<file path="config.mk">
export PLATFORM = ihp-sg13g2
export DESIGN_NAME = mem_refill_ctrl
export DESIGN_NICKNAME = d
export VERILOG_FILES = /design/src/rtl/mem_pkg.sv /design/src/rtl/sat_counter.sv /design/src/rtl/mem_refill_ctrl.sv
export SDC_FILE = /design/constraint.sdc
export NUM_CORES = 1
export LEC_CHECK = 0
export ABC_AREA = 1
export BUFFER_PORTS_ARGS = -buffer_cell sg13g2_buf_2
export CORE_ASPECT_RATIO = 0.6
export CORE_MARGIN = 20
export CORE_UTILIZATION = 25
export CTS_CLUSTER_DIAMETER = 40
export DETAILED_ROUTE_END_ITERATION = 7
export PLACE_DENSITY_LB_ADDON = 0.05
export SLEW_MARGIN = 30
export SYNTH_ARGS = -nofsm -noshare
export SYNTH_HDL_FRONTEND = slang
export SYNTH_SLANG_ARGS = --single-unit
export TNS_END_PERCENT = 100
</file>
<file path="constraint.sdc">
create_clock -name clk -period 5.25 [get_ports clk]
set_input_delay 1.3125 -clock clk [delete_from_list [all_inputs] [get_ports clk]]
set_output_delay 1.3125 -clock clk [all_outputs]
set_load 0.1 [all_outputs]
</file>
<file path="src/rtl/mem_pkg.sv">
// Shared types and constants for the memory-stage refill controller.
package mem_pkg;
  typedef enum logic [2:0] {IDLE, RD_WAIT, FILL, REPLAY, WR_WAIT} refill_state_t;

  localparam int BLOCK_OFFSET_BITS = 3;
  localparam int RD_LAT_MIN = 1;
  localparam int RD_LAT_MAX = 15;
  localparam int WR_LAT_MIN = 1;
  localparam int WR_LAT_MAX = 15;
endpackage

</file>
<file path="src/rtl/sat_counter.sv">
// Up-counter that sticks at all-ones instead of wrapping.
module sat_counter #(
  parameter int WIDTH = 32
) (
  input  logic             clk,
  input  logic             rst,
  input  logic             inc,
  output logic [WIDTH-1:0] q
);
  logic [WIDTH-1:0] q_q;

  always_ff @(posedge clk) begin
    if (rst)                    q_q <= '0;
    else if (inc && (q_q != '1)) q_q <= q_q + WIDTH'(1);
  end

  assign q = q_q;
endmodule

</file>
<file path="src/rtl/mem_refill_ctrl.sv">
// Memory-stage sequencer: stalls for load-miss refills and write-through stores,
// drives the cache fill port and keeps saturating hit/miss counters.
module mem_refill_ctrl
  import mem_pkg::*;
#(
  parameter int DATA_WIDTH    = 32,
  parameter int READ_LATENCY  = 4,
  parameter int WRITE_LATENCY = 2,
  parameter int CNT_WIDTH     = 32
) (
  input  logic                  clk,
  input  logic                  rst,
  input  logic                  memReadM,
  input  logic                  memWriteM,
  input  logic                  hitM,
  input  logic [DATA_WIDTH-1:0] aluResultM,
  output logic                  stallM,
  output logic                  fillEn,
  output logic [DATA_WIDTH-1:0] fillAddr,
  output logic                  busy,
  output logic [CNT_WIDTH-1:0]  missCnt,
  output logic [CNT_WIDTH-1:0]  hitCnt
);
  localparam logic       ST_HOLDS = (WRITE_LATENCY > 1);
  localparam logic [3:0] RD_CNT   = 4'(READ_LATENCY - 1);
  localparam logic [3:0] WR_CNT   = 4'((WRITE_LATENCY > 1) ? WRITE_LATENCY - 2 : 0);

  refill_state_t         state_q;
  logic [3:0]            cnt_q;
  logic [DATA_WIDTH-1:0] fill_addr_q;
  logic                  ld_miss, ld_hit, idle, stall;
  logic                  unused_offset;

  assign ld_miss       = memReadM & ~memWriteM & ~hitM;
  assign ld_hit        = memReadM & ~memWriteM &  hitM;
  assign idle          = (state_q == IDLE);
  assign unused_offset = ^aluResultM[BLOCK_OFFSET_BITS-1:0];

  // The detect cycle counts as the first latency cycle, so RD_WAIT lasts
  // READ_LATENCY-1 cycles and FILL lands exactly READ_LATENCY cycles after detection.
  always_ff @(posedge clk) begin
    if (rst) begin
      state_q     <= IDLE;
      cnt_q       <= '0;
      fill_addr_q <= '0;
    end else begin
      case (state_q)
        IDLE: begin
          if (memWriteM) begin
            if (ST_HOLDS) begin
              cnt_q   <= WR_CNT;
              state_q <= WR_WAIT;
            end
          end else if (ld_miss) begin
            fill_addr_q <= {aluResultM[DATA_WIDTH-1:BLOCK_OFFSET_BITS], {BLOCK_OFFSET_BITS{1'b0}}};
            cnt_q       <= RD_CNT;
            state_q     <= (READ_LATENCY == 1) ? FILL : RD_WAIT;
          end
        end
        RD_WAIT: begin
          if (cnt_q <= 4'd1) state_q <= FILL;
          else               cnt_q   <= cnt_q - 4'd1;
        end
        FILL:    state_q <= REPLAY;
        REPLAY:  state_q <= IDLE;
        WR_WAIT: begin
          if (cnt_q == 4'd0) state_q <= IDLE;
          else               cnt_q   <= cnt_q - 4'd1;
        end
        default: state_q <= IDLE;
      endcase
    end
  end

  // Last WR_WAIT cycle releases the pipeline so the held store retires
  // instead of being re-detected in IDLE.
  always_comb begin
    stall = 1'b0;
    case (state_q)
      IDLE:          stall = memWriteM ? ST_HOLDS : ld_miss;
      RD_WAIT, FILL: stall = 1'b1;
      WR_WAIT:       stall = (cnt_q != 4'd0);
      default:       stall = 1'b0;
    endcase
  end

  assign stallM   = stall & ~rst;
  assign fillEn   = (state_q == FILL) & ~rst;
  assign fillAddr = fill_addr_q;
  assign busy     = ~idle;

  sat_counter #(.WIDTH(CNT_WIDTH)) u_miss_cnt (
    .clk (clk),
    .rst (rst),
    .inc (idle & ld_miss),
    .q   (missCnt)
  );

  sat_counter #(.WIDTH(CNT_WIDTH)) u_hit_cnt (
    .clk (clk),
    .rst (rst),
    .inc (idle & ld_hit),
    .q   (hitCnt)
  );
endmodule

</file>
==> flow_summary.json, run 1 <==
{
  "grt_pass1_wl_mm": 30.4,
  "maxCapViolations": 0,
  "multiInputGateArea_um2": 3370,
  "syn_avg_cell_area_um2": 15.4,
  "routed-wl-metal4_um": 22,
  "start_util_pct": 25.6,
  "setup_viol": 0,
  "ir_drop_uv": 2410,
  "post-route-min-period_ns": 3.79,
  "fmaxAchievable_mhz": 264,
  "post-cts-setup-buffers": 0,
  "worst_slack_ns": 1.46,
  "clk_pin_slew_ns": 0.03,
  "status": "finished with violations",
  "post-route-util_pct": 33.4,
  "worstPathArrival_ns": 2.48,
  "hold-worst-slack_ns": 0.304,
  "antenna_found_initial": 0,
  "yosysSeqAreaShare_pct": 54.5,
  "clk_latency_ns": 0.30,
  "first_global_vias": 4692,
  "clkPwrFrac_pct": 32.9,
  "syn_to_final_growth_pct": 30.5,
  "synth_warnings": 1,
  "rows": 38,
  "crit_buf_inv": 3,
  "topRoutingLayerUsed": "Metal4",
  "metal3_length_mm": 9.23,
  "firstDrtPassIters": 4,
  "cts_root_buffer": "buf_8",
  "ys_top_cells_by_area": "dfrbpq_1 55%, a21oi_1 6.9%, nor2_1 5.5%",
  "seqPwrFrac_pct": 52.3,
  "portBuffers": 129,
  "vias": 4255,
  "min_period_over_period_pct": 72.2,
  "tightest_slew_ns": 0.489,
  "drt_iter0_drc": 108,
  "hold_class": "reg2reg",
  "combinationalPowerShare_pct": 14.8,
  "p_int_uw": 1630,
  "path_max_fanout": 8,
  "nets": 876,
  "post_drt_via_cell_ratio": 5.01,
  "synth_area_um2": 8980,
  "final-max-slew-violation-count": 0,
  "power.total_uw": 2140,
  "power_density_nw_per_um2": 182,
  "clockBufferDepth": 2,
  "postCtsResizedCells": 0,
  "fp.dieW_um": 285,
  "cts_hold_buf": 0,
  "cts_tree": "done",
  "n_tap_cell": 0,
  "cp_slowest_cell": "nor2_1",
  "syn_inst": 582,
  "htree_levels": 4,
  "layout_commonest_cell": "buf_2",
  "crit_path_end_kind": "output pin",
  "hold_violations": 0,
  "fin_tns_setup_ns": 0,
  "drt_wl_total_mm": 19.9,
  "p_leak_uw": 1.49,
  "critPathKind": "in2out",
  "final_cell_mix": "129 x buf_2, 100 x dfrbpq_1, 100 x tiehi",
  "core_area_um2": 35100,
  "slew_headroom_pct": 80.5,
  "synth_top_area_cell": "dfrbpq_1",
  "wl_per_cell_um": 23.4,
  "cts_sinks": 100,
  "ioPinCount": 136,
  "rsz0062_at_grt": "no",
  "drive_above_1_share_pct": 19.4,
  "start_kind": "primary input",
  "clock_skew_ns": 0.00894,
  "gp_congestion": 0.504,
  "dieHeight_um": 187,
  "cts_made_buffers": 17,
  "overflow": 0,
  "ant_nets": 0,
  "switchingPower_uw": 506,
  "swShare_pct": 23.7,
  "ys_ff_latch": 100,
  "required_ns": 3.94,
  "crit_path_max_incr_delay_ns": 0.38,
  "place_ws_ns": 1.37,
  "die_area_um2": 53200,
  "diodes": 0,
  "crit_chain": "buf_2 -> nor3_1 -> inv_1 -> nor2_1 -> nor2_1 -> nand3_1 -> and2_1 -> buf_2",
  "drv_fanout": 1,
  "violations": "max-fanout violations",
  "drt-metal2-wl_mm": 10.7,
  "drc": 0,
  "grt_start_max_net_pins": 17,
  "path_delay_family": "simple AND/OR/NAND/NOR gates",
  "grt_usage_pct": 5.07,
  "netlist.area_leader.share_pct": 54.5,
  "hpwl_mm": 16.3,
  "yosysUniqueCellTypes": 33,
  "seq_area_um2": 4900,
  "fillerInstances": 2386
}
## state kept, by name (all words and copies together) (netlist names)
register / count
u_hit_cnt.q: 32
u_miss_cnt.q: 32
fillAddr: 29
cnt_q: 4
state_q: 3
## layout make-up
class / count / area share [%]
Clock buffer: 17 / 6.39
Clock inverter: 12 / 0.557
Inverter: 86 / 4.05
Multi-Input combinational cell: 367 / 28.7
Sequential cell: 100 / 41.8
Tie cell: 103 / 6.37
Timing Repair Buffer: 164 / 12.1
## metrics by stage
step	cell area (µm²)	instances
2_1_floorplan	9720	683
3_3_place_gp	10900	820
3_5_place_dp	10900	820
4_1_cts	11700	849
5_1_grt	11700	849
6_report	11700	849
## cell families after synthesis
group	Yosys count	share of synthesized area, %
simple gates	227	22.2
compound gates	122	12.4
buf+inv	113	7.86
flops	100	54.5
xor+xnor	18	2.91
other cells	2	0.162
## final timing paths
kind / from / to / slack (ns) / cells past startpoint
hold / removal: u_miss_cnt.q[25]$_SDFFE_PP0P_ / u_miss_cnt.q[25]$_SDFFE_PP0P_ / 0.30 / 2
hold reg to reg: u_miss_cnt.q[25]$_SDFFE_PP0P_ / u_miss_cnt.q[25]$_SDFFE_PP0P_ / 0.30 / 2
setup reg to reg: u_hit_cnt.q[0]$_SDFFE_PP0P_ / u_hit_cnt.q[0]$_SDFFE_PP0P_ / 2.34 / 20
setup / recovery: memWriteM / stallM / 1.46 / 8
## cell usage after synthesis (all sizes together)
| library cell | count |
|---|---|
| nand2b | 2 |
| a21oi | 68 |
| nand4 | 11 |
| nor2 | 70 |
| nor2b | 17 |
| and3 | 4 |
| tiehi | 1 |
| buf | 27 |
| nand2 | 47 |
| a21o | 1 |
| xnor2 | 16 |
| dfrbpq | 100 |
| nand3 | 11 |
| a22oi | 2 |
| and4 | 1 |
| o21ai | 51 |
| inv | 86 |
| tielo | 1 |
| nand3b | 2 |
| nor3 | 55 |
| xor2 | 2 |
| nor4 | 2 |
| and2 | 5 |
## worst register-to-register path, delay by kind of cell, from the launching register on
family	cells	stage delay, ns
and+or+nand+nor	15	1.93
buffers and inverters	3	0.47
DFF	1	0.23
AOI/OAI and AO/OA	2	0.17
## routing by layer
layer,GRT usage (%),vias to the layer above
Metal2,11.9,1856
Metal1,-,2389
Metal5,0,-
Metal3,8.77,10
Metal4,0,0
## power groups by stage
stage / logic (µW) / clock network, µW / registers, µW
2_1_floorplan: 146 / 0 / 1220
6_report: 316 / 704 / 1120
5_1_grt: 346 / 756 / 1120
4_1_cts: 318 / 726 / 1120
3_3_place_gp: 317 / 0 / 1130
3_5_place_dp: 317 / 0 / 1130
No activity file was read; power rests on OpenSTA's default activity.
==> run 2, diff against run 1 <==
- clock period: 5.25 -> 3.7 ns (I/O delays scaled with it)
==> flow_summary.json, run 2 (synthesis gave the netlist of run 1 again) <==
{
  "grt_pass1_wl_mm": 31.0,
  "drive_above_1_share_pct": 19.5,
  "grt_usage_pct": 5.12,
  "ioPinCount": 136,
  "n_tap_cell": 0,
  "drt_iter0_drc": 125,
  "hold_class": "reg2reg",
  "core_area_um2": 35100,
  "dieHeight_um": 187,
  "post-cts-setup-buffers": 0,
  "layout_commonest_cell": "buf_2",
  "clk_latency_ns": 0.30,
  "required_ns": 3.87,
  "firstDrtPassIters": 4,
  "setup.worst_path.start": "u_hit_cnt.q[0]$_SDFFE_PP0P_",
  "critPathKind": "reg2reg",
  "fillerInstances": 2342,
  "slew_headroom_pct": 88.9,
  "post-route-util_pct": 33.3,
  "clock_skew_ns": 0.00308,
  "seq_area_um2": 4900,
  "worstPathArrival_ns": 3.07,
  "ant_nets": 0,
  "vias": 4273,
  "htree_levels": 4,
  "crit_path_max_incr_delay_ns": 0.23,
  "cp_slowest_cell": "dfrbpq_1",
  "status": "finished with violations",
  "cts_root_buffer": "buf_8",
  "violations": "max-fanout violations",
  "drt_wl_total_mm": 19.9,
  "drc": 0,
  "cts_made_buffers": 17,
  "maxCapViolations": 0,
  "routed-wl-metal4_um": 59,
  "multiInputGateArea_um2": 3370,
  "die_area_um2": 53200,
  "antenna_found_initial": 0,
  "ir_drop_uv": 10200,
  "nets": 872,
  "metal3_length_mm": 9.34,
  "fmaxAchievable_mhz": 345,
  "fin_tns_setup_ns": 0,
  "portBuffers": 129,
  "start_kind": "register",
  "grt_start_max_net_pins": 17,
  "syn_to_final_growth_pct": 30.2,
  "min_period_over_period_pct": 78.4,
  "overflow": 0,
  "post-route-min-period_ns": 2.90,
  "fp.dieW_um": 285,
  "clockBufferDepth": 2,
  "crit_chain": "nand2_2 -> nor3_2 -> nand4_1 -> nor3_2 -> nand2_1 -> nor2b_2 -> nand2_2 -> nor3_2 -> nand2_2 -> nor3_1 -> nand4_1 -> nor2_1 -> nand3_1 -> nor2_1 -> nor2_2 -> inv_4 -> buf_1 -> buf_1 -> o21ai_1 -> a21oi_1",
  "power_density_nw_per_um2": 260,
  "post_drt_via_cell_ratio": 5.06,
  "rows": 38,
  "rsz0062_at_grt": "no",
  "min_path_cells": 2,
  "first_global_vias": 4669,
  "cts_tree": "done",
  "clk_pin_slew_ns": 0.03,
  "ff2ff_path_depth": 20,
  "reg2reg_slack_ns": 0.80,
  "postCtsResizedCells": 0,
  "critPathCapture": "u_hit_cnt.q[18]$_SDFFE_PP0P_",
  "p_leak_uw": 1.51,
  "diodes": 0,
  "gp_congestion": 0.501,
  "hold_violations": 0,
  "drt-metal2-wl_mm": 10.5,
  "drv_fanout": 1,
  "final-max-slew-violation-count": 0,
  "r2r-end": "u_hit_cnt.q[18]$_SDFFE_PP0P_",
  "crit_path_end_kind": "register",
  "path_max_fanout": 8,
  "r2r_start": "u_hit_cnt.q[0]$_SDFFE_PP0P_",
  "wl_per_cell_um": 23.6,
  "tightest_slew_ns": 0.279,
  "final_cell_mix": "129 x buf_2, 100 x dfrbpq_1, 100 x tiehi",
  "cts_hold_buf": 0,
  "hpwl_mm": 16.2,
  "setup_viol": 0,
  "cts_sinks": 100,
  "start_util_pct": 25.6
}
==> run 2: cell types whose count changed in the layout (fill, tap and decap cells not counted), sizes merged <==
cell  previous run  this run
buf            181       177
==> run 2: area by class of cell <==
| type | instances | area share, % |
|---|---|---|
| Inverter | 86 | 4.06 |
| Multi-Input combinational cell | 367 | 28.8 |
| Clock buffer | 17 | 6.41 |
| Tie cell | 103 | 6.39 |
| Timing Repair Buffer | 160 | 11.9 |
| Clock inverter | 12 | 0.558 |
| Sequential cell | 100 | 41.9 |
==> run 2: how the worst min path moves through the flow <==
stage | startpoint | end | slack (ns)
after global placement | u_miss_cnt.q[25]$_SDFFE_PP0P_ | u_miss_cnt.q[25]$_SDFFE_PP0P_ | 0.29
after detailed placement | u_miss_cnt.q[25]$_SDFFE_PP0P_ | u_miss_cnt.q[25]$_SDFFE_PP0P_ | 0.29
final | u_miss_cnt.q[30]$_SDFFE_PP0P_ | u_miss_cnt.q[30]$_SDFFE_PP0P_ | 0.30
after global routing | u_miss_cnt.q[25]$_SDFFE_PP0P_ | u_miss_cnt.q[25]$_SDFFE_PP0P_ | 0.32
after CTS | u_miss_cnt.q[30]$_SDFFE_PP0P_ | u_miss_cnt.q[30]$_SDFFE_PP0P_ | 0.30
after floorplan | cnt_q[1]$_SDFFE_PP0P_ | cnt_q[1]$_SDFFE_PP0P_ | 0.30
==> run 2: power breakdown <==
part / switching (µW) / total [µW] / internal [µW]
clock: 342 / 1000 / 657
sequential: 32.5 / 1590 / 1560
combinational: 346 / 448 / 102
total: 720 / 3040 / 2310
==> run 2: routing by layer <==
metal	up-vias	part of all wire (%)	global-route usage [%]
Metal2	1872	53	11.8
Metal3	21	47	9.00
Metal1	2380	-	-
Metal4	0	0.30	0
Metal5	-	0	0
==> run 2: critical path: cells and delay by family, from the launching register on <==
family | cells | cell delay [ns]
DFF | 1 | 0.23
and+or+nand+nor | 15 | 1.92
buffers and inverters | 3 | 0.45
AOI/OAI and AO/OA | 2 | 0.17
==> run 2: stage by stage <==
step,power (µW),instance area (µm²),hold WS (ns),setup WS (ns),instances
floorplan,1940,9720,0.300,0.646,683
global placement,2050,10900,0.291,0.771,816
detailed placement,2050,10900,0.293,0.752,816
CTS,3080,11700,0.303,0.739,845
global route,3160,11700,0.322,0.381,845
finish,3040,11700,0.303,0.798,845
